### src/rtl/floating_point_division_if.sv
// Operand/result bus for the single-precision divider.
// The master side supplies operands; the slave side is the divider.
interface floating_point_division_if;
    logic        in_valid;
    logic        in_ready;
    logic [31:0] input_a;
    logic [31:0] input_b;
    logic        out_valid;
    logic [31:0] quotient;
    logic        div_by_zero;

    modport master (
        output in_valid, input_a, input_b,
        input  in_ready, out_valid, quotient, div_by_zero
    );

    modport slave (
        input  in_valid, input_a, input_b,
        output in_ready, out_valid, quotient, div_by_zero
    );
endinterface

### src/rtl/floating_point_division.sv
// Sequential binary32 divider: radix-2 restoring mantissa loop (one quotient
// bit per cycle), round-to-nearest-even, denormals flushed to zero.
module floating_point_division (
    input  logic                        clk,
    input  logic                        rst_n,
    floating_point_division_if.slave    bus
);
    typedef enum logic [1:0] {IDLE, DIVIDE, ROUND, DONE} state_t;

    // Control state (reset)
    state_t              state_q, state_d;
    logic [4:0]          count_q, count_d;
    logic                out_valid_q, out_valid_d;
    logic [31:0]         result_q, result_d;
    logic                dbz_q, dbz_d;

    // Datapath state (no reset)
    logic [24:0]         rem_q, rem_d;
    logic [25:0]         quo_q, quo_d;
    logic [23:0]         mb_q, mb_d;
    logic signed [9:0]   ediff_q, ediff_d;
    logic                sign_q, sign_d;

    // Operand decode
    logic [7:0]  ea, eb;
    logic [22:0] fa, fb;
    logic        a_zero, b_zero, a_inf, b_inf, a_nan, b_nan;

    assign ea = bus.input_a[30:23];
    assign eb = bus.input_b[30:23];
    assign fa = bus.input_a[22:0];
    assign fb = bus.input_b[22:0];

    assign a_zero = (ea == 8'd0);
    assign b_zero = (eb == 8'd0);
    assign a_inf  = (ea == 8'hFF) && (fa == 23'd0);
    assign b_inf  = (eb == 8'hFF) && (fb == 23'd0);
    assign a_nan  = (ea == 8'hFF) && (fa != 23'd0);
    assign b_nan  = (eb == 8'hFF) && (fb != 23'd0);

    // One restoring step: subtract divisor if it fits, then shift for next bit
    logic [25:0] trial;
    logic        qbit;
    logic [24:0] kept;

    assign trial = {1'b0, rem_q} - {2'b00, mb_q};
    assign qbit  = ~trial[25];
    assign kept  = qbit ? trial[24:0] : rem_q;

    // Normalise the 26-bit quotient, round to nearest-even and pack, with
    // overflow to infinity and underflow flushed to signed zero.
    function automatic logic [31:0] round_pack(
        input logic              sign,
        input logic signed [9:0] ediff,
        input logic [25:0]       q,
        input logic              rem_nz
    );
        logic [23:0]       m;
        logic [24:0]       m_inc;
        logic              g;
        logic              s;
        logic signed [9:0] e;
        if (q[25]) begin
            m = q[25:2];
            g = q[1];
            s = q[0] | rem_nz;
            e = ediff + 10'sd127;
        end else begin
            m = q[24:1];
            g = q[0];
            s = rem_nz;
            e = ediff + 10'sd126;
        end
        if (g && (s || m[0])) begin
            m_inc = {1'b0, m} + 25'd1;
            if (m_inc[24]) begin
                m = 24'h800000;
                e = e + 10'sd1;
            end else begin
                m = m_inc[23:0];
            end
        end
        if (e >= 10'sd255)
            round_pack = {sign, 8'hFF, 23'd0};
        else if (e <= 10'sd0)
            round_pack = {sign, 31'd0};
        else
            round_pack = {sign, e[7:0], m[22:0]};
    endfunction

    // Next-state and datapath update for the IDLE/DIVIDE/ROUND/DONE sequence
    always_comb begin
        state_d     = state_q;
        count_d     = count_q;
        out_valid_d = 1'b0;
        result_d    = result_q;
        dbz_d       = dbz_q;
        rem_d       = rem_q;
        quo_d       = quo_q;
        mb_d        = mb_q;
        ediff_d     = ediff_q;
        sign_d      = sign_q;
        case (state_q)
            IDLE: begin
                if (bus.in_valid) begin
                    sign_d = bus.input_a[31] ^ bus.input_b[31];
                    if (a_nan || b_nan || (a_zero && b_zero) || (a_inf && b_inf)) begin
                        result_d    = 32'h7FC00000;
                        dbz_d       = 1'b0;
                        out_valid_d = 1'b1;
                        state_d     = DONE;
                    end else if (a_inf) begin
                        result_d    = {sign_d, 8'hFF, 23'd0};
                        dbz_d       = 1'b0;
                        out_valid_d = 1'b1;
                        state_d     = DONE;
                    end else if (b_zero) begin
                        // a is finite and nonzero here
                        result_d    = {sign_d, 8'hFF, 23'd0};
                        dbz_d       = 1'b1;
                        out_valid_d = 1'b1;
                        state_d     = DONE;
                    end else if (a_zero || b_inf) begin
                        result_d    = {sign_d, 31'd0};
                        dbz_d       = 1'b0;
                        out_valid_d = 1'b1;
                        state_d     = DONE;
                    end else begin
                        rem_d   = {2'b01, fa};
                        mb_d    = {1'b1, fb};
                        quo_d   = 26'd0;
                        ediff_d = $signed({2'b00, ea}) - $signed({2'b00, eb});
                        count_d = 5'd0;
                        state_d = DIVIDE;
                    end
                end
            end
            DIVIDE: begin
                quo_d   = {quo_q[24:0], qbit};
                rem_d   = kept << 1;
                count_d = count_q + 5'd1;
                if (count_q == 5'd25)
                    state_d = ROUND;
            end
            ROUND: begin
                result_d    = round_pack(sign_q, ediff_q, quo_q, rem_q != 25'd0);
                dbz_d       = 1'b0;
                out_valid_d = 1'b1;
                state_d     = DONE;
            end
            DONE: begin
                state_d = IDLE;
            end
            default: begin
                state_d = IDLE;
            end
        endcase
    end

    // Control registers with synchronous active-low reset
    always_ff @(posedge clk) begin
        if (!rst_n) begin
            state_q     <= IDLE;
            count_q     <= 5'd0;
            out_valid_q <= 1'b0;
            result_q    <= 32'd0;
            dbz_q       <= 1'b0;
        end else begin
            state_q     <= state_d;
            count_q     <= count_d;
            out_valid_q <= out_valid_d;
            result_q    <= result_d;
            dbz_q       <= dbz_d;
        end
    end

    // Datapath registers; only meaningful while a division is in flight
    always_ff @(posedge clk) begin
        rem_q   <= rem_d;
        quo_q   <= quo_d;
        mb_q    <= mb_d;
        ediff_q <= ediff_d;
        sign_q  <= sign_d;
    end

    assign bus.in_ready    = (state_q == IDLE);
    assign bus.out_valid   = out_valid_q;
    assign bus.quotient    = result_q;
    assign bus.div_by_zero = dbz_q;
endmodule

### src/flat_wrapper.sv
// flat-port wrapper written by rule: the top's interface ports become plain ports
module floating_point_division_flat 
  (clk, rst_n, bus_in_valid, bus_input_a, bus_input_b, bus_in_ready, bus_out_valid, bus_quotient, bus_div_by_zero);
  floating_point_division_if bus_i ();
  input  logic clk;
  input  logic rst_n;
  input wire logic [$bits(bus_i.in_valid)-1:0] bus_in_valid;
  input wire logic [$bits(bus_i.input_a)-1:0] bus_input_a;
  input wire logic [$bits(bus_i.input_b)-1:0] bus_input_b;
  output wire logic [$bits(bus_i.in_ready)-1:0] bus_in_ready;
  output wire logic [$bits(bus_i.out_valid)-1:0] bus_out_valid;
  output wire logic [$bits(bus_i.quotient)-1:0] bus_quotient;
  output wire logic [$bits(bus_i.div_by_zero)-1:0] bus_div_by_zero;
  assign bus_i.in_valid = bus_in_valid;
  assign bus_i.input_a = bus_input_a;
  assign bus_i.input_b = bus_input_b;
  assign bus_in_ready = bus_i.in_ready;
  assign bus_out_valid = bus_i.out_valid;
  assign bus_quotient = bus_i.quotient;
  assign bus_div_by_zero = bus_i.div_by_zero;
  floating_point_division u_core (.clk(clk), .rst_n(rst_n), .bus(bus_i));
endmodule
### config.mk
export PLATFORM = ihp-sg13g2
export DESIGN_NAME = floating_point_division_flat
export DESIGN_NICKNAME = d
export VERILOG_FILES = /design/src/rtl/floating_point_division_if.sv /design/src/rtl/floating_point_division.sv /design/src/flat_wrapper.sv
export SDC_FILE = /design/constraint.sdc
export NUM_CORES = 1
export LEC_CHECK = 0
export ABC_AREA = 0
export BUFFER_PORTS_ARGS = -buffer_cell sg13g2_buf_4
export CAP_MARGIN = 10
export CORE_MARGIN = 25
export CORE_UTILIZATION = 56
export DETAILED_ROUTE_END_ITERATION = 10
export PLACE_DENSITY = 0.75
export SKIP_LAST_GASP = 1
export SLEW_MARGIN = 20
export SYNTH_ARGS = -nofsm -noshare
export SYNTH_HDL_FRONTEND = slang
export SYNTH_SLANG_ARGS = --single-unit
export TNS_END_PERCENT = 10
### constraint.sdc
create_clock -name clk -period 3.13 [get_ports clk]
set_input_delay 0.313 -clock clk [delete_from_list [all_inputs] [get_ports clk]]
set_output_delay 0.313 -clock clk [all_outputs]
set_load 0.01 [all_outputs]
==> qor.csv, run 1 <==
metric;value;unit
status;finished, violations left;
failed_checks;fanout limit;
synth_top_area_cell;dfrbpq_1;
die_height;214.2;microns
relSlewSlack;77.32;%
dieArea;45900;sq um
power_density;358.5;nW/um^2
nets;1354;
ant_nets;0;
h-tree-depth;5;
drv_fanout;1;
clk_pin_slew;0.03;ns
synthTopCellsByCount;125 x dfrbpq_1, 108 x o21ai_1, 88 x buf_1;
drive_gt1_share;12.11;%
postCtsSetupRepairBufs;0;
start_kind;flop;
yosysUniqueCellTypes;32;
std_cell_rows;43;
hold_viol_final;0;
p_leak;620.4;nW
start_util;56.78;%
drt-initial-drc-count;504;
n_antenna_cell;0;
ys_seq_area_share;40.55;%
ys_ff_latch;125;
yosysMostFrequentCell;dfrbpq_1;
nWellTaps;0;
via_count;7661;
syn_area;15100;sq um
use_metal2;22.16;%
clock_path_buffers;3;
setup.worst_path.end_class;flop;
fmax;359.2;MHz
final_core_util;69.67;%
maxCapViolations;0;
required;3.38;ns
path_buf_inv;6;
synth_ff_type;dfrbpq_1;
place_congestion;0.5559;
tightestPinTransition;0.5688;ns
dp_hpwl;24880;microns
overflow;0;
synthSimpleGateAreaFrac;23.22;%
max_stage_delay;0.24;ns
fin_area;18540;sq um
synth_comb_area_leader;simple AND/OR/NAND/NOR gates;
vdd_ir_drop_max;7.233;mV
grt_pass1_vias;7757;
synth-compound-area-share;17.95;%
core;26600;sq um
post_dp_cell_area;17020;sq um
cts_tree;built;
clock-skew-final;0.004686;ns
antenna_found_initial;0;
wl;31260;microns
setup_viol;0;
synthCells;1054;
synthMuxAreaShare;3.015;%
synth_xor_area_share;6.920;%
gr-usage-metal4;0;%
synth_area_per_cell;14.33;sq um
synthTopCellsByArea;dfrbpq_1 41%, o21ai_1 6.5%, xnor2_1 5.2%;
crit_fanout;8;
slew_violations;0;
drc;0;
cts_buffers;49;
grt_use_total;9.130;%
cts_resized;0;
path_cells;buf_1 -> buf_1 -> buf_1 -> mux2_1 -> nand3_1 -> o21ai_1 -> a21o_1 -> buf_1 -> nand3b_1 -> a221oi_1 -> a221oi_1 -> nand2_2 -> buf_4 -> buf_1 -> o21ai_1 -> and2_1;
fp.dieW;214.2;microns
worst_path_most_repeated_cell;buf_1;
area_growth;22.71;%
wire_per_inst;24.27;microns
firstDrtPassIters;4;
rsz0062_at_grt;no;
hold_path_class;in2reg;
ys_warn_count;1;
synth_top_area_share;40.55;%
cp_data_arrival_time;3.03;ns
place_inst;1236;
via_per_inst;5.948;
crit_slowest_cell;a221oi_1;
finalCritPeriodShare;88.95;%
clk_latency;0.37;ns
root_buffer;buf_8;
grt_pass1_wl;49210;microns
final_cells;1288;
use_metal3;15.08;%
grt_max_degree;17;
crit_family;buffers and inverters;
ios;102;
cts_sinks;125;
grt.busiest_layer;Metal2;
final.setup.tns;0;ns
min_period;2.784;ns
io_buffers;101;
worstSetupPathType;reg2reg;
cts_hold_buf;0;
-- layout make-up --
| class | count | area (sq um) |
|---|---|---|
| fillers | 1328 | 8069 |
| clock inverters | 3 | 16.33 |
| flip-flops and latches | 125 | 6124 |
| multi-input cells | 761 | 7720 |
| tie cells | 125 | 907.2 |
| inverters | 63 | 342.9 |
| clock buffers | 49 | 1504 |
| repair buffers | 162 | 1921 |
-- layer usage --
metal / routed length (microns) / up-vias
Metal5: 36 / -
Metal1: - / 4082
Metal3: 14260 / 161
Metal2: 16060 / 3416
Metal4: 906 / 2
-- flip-flops by register name (all words and copies together) (netlist names) --
name and cells:
u_core.mb_q 23, u_core.bus.quotient 32, u_core.quo_q 26, u_core.bus.out_valid 1
u_core.count_q 5, u_core.ediff_q 9, u_core.bus.div_by_zero 1, u_core.rem_q 25
u_core.sign_q 1, u_core.state_q 2
-- path summary, 6_finish.rpt --
path / start / to / slack, ns / cells past startpoint
worst max-delay path: u_core.quo_q[25]$_SDFFCE_PN0P_ / u_core.bus.quotient[10]$_SDFFE_PN0P_ / 0.35 / 16
worst min-delay path: bus_input_b[6] / u_core.mb_q[6]$_DFFE_PP_ / 0.11 / 3
worst max register to register: u_core.quo_q[25]$_SDFFCE_PN0P_ / u_core.bus.quotient[10]$_SDFFE_PN0P_ / 0.35 / 16
worst min register to register: u_core.bus.quotient[19]$_SDFFE_PN0P_ / u_core.bus.quotient[19]$_SDFFE_PN0P_ / 0.30 / 2
-- layout by cell type, fill, tap and decap left out, types with 28 or more instances in the layout --
master / n
xnor2_1: 54
buf_1: 57
nor4_1: 28
a22oi_1: 59
and2_1: 30
o21ai_1: 108
inv_1: 66
nor2b_1: 33
tiehi: 125
a21oi_1: 75
nand2b_1: 30
nand2_1: 84
buf_4: 102
buf_8: 33
nor2_1: 70
dfrbpq_1: 125
-- power breakdown --
group          switching, mW  internal, mW
registers              0.272          2.55
clock network          0.597          1.51
logic                  0.946         0.762
total                   1.81          4.83
-- per-stage QoR --
step           hold slack [ns]  worst slack [ns]  total power [mW]
2_1_floorplan           0.2824            0.9201             4.126
3_3_place_gp            0.2926            0.5192             4.465
3_5_place_dp            0.2950            0.4185             4.511
4_1_cts                0.08181            0.3937             6.637
5_1_grt                0.07774            0.1293             6.966
6_report                0.1117            0.3460             6.646
-- worst register-to-register path, stage delays in order, from the launching register on --
cell and delay [ns]:
dfrbpq_1 0.21, buf_1 0.17, buf_1 0.18, buf_1 0.18, mux2_1 0.17, nand3_1 0.14
o21ai_1 0.19, a21o_1 0.18, buf_1 0.15, nand3b_1 0.12, a221oi_1 0.09, a221oi_1 0.24
nand2_2 0.16, buf_4 0.13, buf_1 0.15, o21ai_1 0.13, and2_1 0.10
-- cells by family (layout without fill, tap and decap cells) --
family,count (synthesis),after routing
multiplexers,25,25
flip-flops,125,125
XOR/XNOR,72,72
AO/OA/AOI/OAI,272,272
AND/OR/NAND/NOR,392,392
buffers and inverters,167,277
other,1,125
Note: power is estimated with default switching activity, not from simulation.
==> inputs of run 2 (changes only) <==
- RECOVER_POWER: unset -> 100
==> qor.csv, run 2 (synthesis results as in run 1) <==
metric;value;unit;change
via_count;7664;;+0.039%
nets;1354;;unchanged
root_buffer;buf_8;;
grt_pass1_vias;7757;;unchanged
hold_path_class;in2reg;;
worstSetupPathType;reg2reg;;
status;finished, violations left;;
setup_viol;0;;unchanged
failed_checks;fanout limit;;
ff2ff_setup_slack;0.29;ns;-0.06 ns
firstDrtPassIters;4;;unchanged
fin_area;18320;sq um;-1.2%
cts_resized;0;;unchanged
dp_hpwl;24880;microns;unchanged
cts_tree;built;;
drive_gt1_share;9.006;%;-3.1 points
timing.final.ws_setup;0.2880;ns;-0.05801 ns
clock_path_buffers;3;;unchanged
hold_viol_final;0;;unchanged
die_height;214.2;microns;unchanged
finalCritPeriodShare;90.80;%;+1.9 points
final_core_util;68.87;%;-0.80 points
std_cell_rows;43;;unchanged
start_kind;flop;;
dp_slack;0.4185;ns;unchanged
drt-initial-drc-count;520;;+3.2%
io_buffers;101;;unchanged
power;6.629;mW;-0.25%
cp_data_arrival_time;3.09;ns;+0.06 ns
h-tree-depth;5;;unchanged
setup.worst_path.end_class;flop;;
fp.dieW;214.2;microns;unchanged
grt_use_total;9.130;%;unchanged
largest_register_ffs;32;;unchanged
grt_pass1_wl;49210;microns;unchanged
rsz0062_at_grt;no;;
post_dp_cell_area;17020;sq um;unchanged
final.setup.tns;0;ns;unchanged
grt_max_degree;17;;unchanged
fill_cells;1347;;+1.4%
worstHoldStart;bus_input_b[6];;
min_period;2.842;ns;+0.05801 ns
drc;0;;unchanged
relSlewSlack;77.03;%;-0.29 points
drv_fanout;1;;unchanged
maxCapViolations;0;;unchanged
startpoint;u_core.quo_q[25]$_SDFFCE_PN0P_;;
start_util;56.78;%;unchanged
place_congestion;0.5559;;unchanged
wl;31260;microns;about the same
core;26600;sq um;unchanged
overflow;0;;unchanged
area_growth;21.30;%;
clk_latency;0.37;ns;about the same
ios;102;;unchanged
worstReg2RegStart;u_core.quo_q[25]$_SDFFCE_PN0P_;;
cts_hold_buf;0;;unchanged
tightestPinTransition;0.5759;ns;+0.007159 ns
n_antenna_cell;0;;unchanged
postCtsSetupRepairBufs;0;;unchanged
nWellTaps;0;;unchanged
cts_buffers;49;;unchanged
fmax;351.9;MHz;-2.0%
power_density;361.8;nW/um^2;+0.92%
ant_nets;0;;unchanged
p_leak;624.5;nW;+0.66%
clk_pin_slew;0.02;ns;about the same
antenna_found_initial;0;;unchanged
crit_fanout;8;;unchanged
final_cell_mix;125 x dfrbpq_1, 125 x tiehi, 108 x o21ai_1;;
clock-skew-final;0.006507;ns;+0.001821 ns
cts_sinks;125;;unchanged
vdd_ir_drop_max;7.232;mV;about the same
dieArea;45900;sq um;unchanged
slew_violations;0;;unchanged
wire_per_inst;24.27;microns;about the same
required;3.38;ns;about the same
via_per_inst;5.950;;about the same
## run 2: changes by cell type in the layout (fill, tap and decap cells not counted)
cell           previous run  this run
buf_1                    57        88
dlygate4sd2_1             0         9
buf_4                   102        64
buf_2                     3         1
## run 2: worst paths after layout
path	endpoint	cells past startpoint
min	u_core.mb_q[6]$_DFFE_PP_	3
max	u_core.bus.quotient[10]$_SDFFE_PN0P_	16
min reg2reg	u_core.bus.quotient[9]$_SDFFE_PN0P_	2
max reg2reg	u_core.bus.quotient[10]$_SDFFE_PN0P_	16
## run 2: metrics by stage
| stage | hold slack, ns | instances |
|---|---|---|
| final | 0.1108 | 1288 |
| after detailed placement | 0.2950 | 1236 |
| after floorplan | 0.2824 | 1178 |
| after CTS | 0.08181 | 1288 |
| after global placement | 0.2926 | 1236 |
| after global routing | 0.07774 | 1288 |
## run 2: final cells by class
cell class,count,area (sq um),area share (%)
multi-input combinational,761,7720,42.14
sequential,125,6124,33.42
timing repair buffer,162,1707,9.319
clock buffer,49,1504,8.210
tie,125,907.2,4.951
inverter,63,342.9,1.872
clock inverter,3,16.33,0.08913
## run 2: critical path, stage by stage (launching register included)
cell and delay (ns):
dfrbpq_1 0.21, buf_1 0.17, buf_1 0.18, buf_1 0.19, mux2_1 0.17, nand3_1 0.14, o21ai_1 0.19, a21o_1 0.18
buf_1 0.15, nand3b_1 0.11, a221oi_1 0.09, a221oi_1 0.24, nand2_2 0.15, buf_1 0.16, buf_1 0.17, o21ai_1 0.13
and2_1 0.10
## run 2: routing by layer
layer	part of all wire [%]	track usage, %	vias up	routed length [microns]
Metal3	46	15.08	149	14320
Metal1	-	-	4079	-
Metal4	2.6	0	0	811
Metal5	0	0	-	0
Metal2	52	22.16	3436	16120
## run 2: report_power, final
group / internal (mW) / switching (mW)
clock: 1.51 / 0.597
sequential: 2.55 / 0.269
combinational: 0.750 / 0.944
total: 4.82 / 1.81
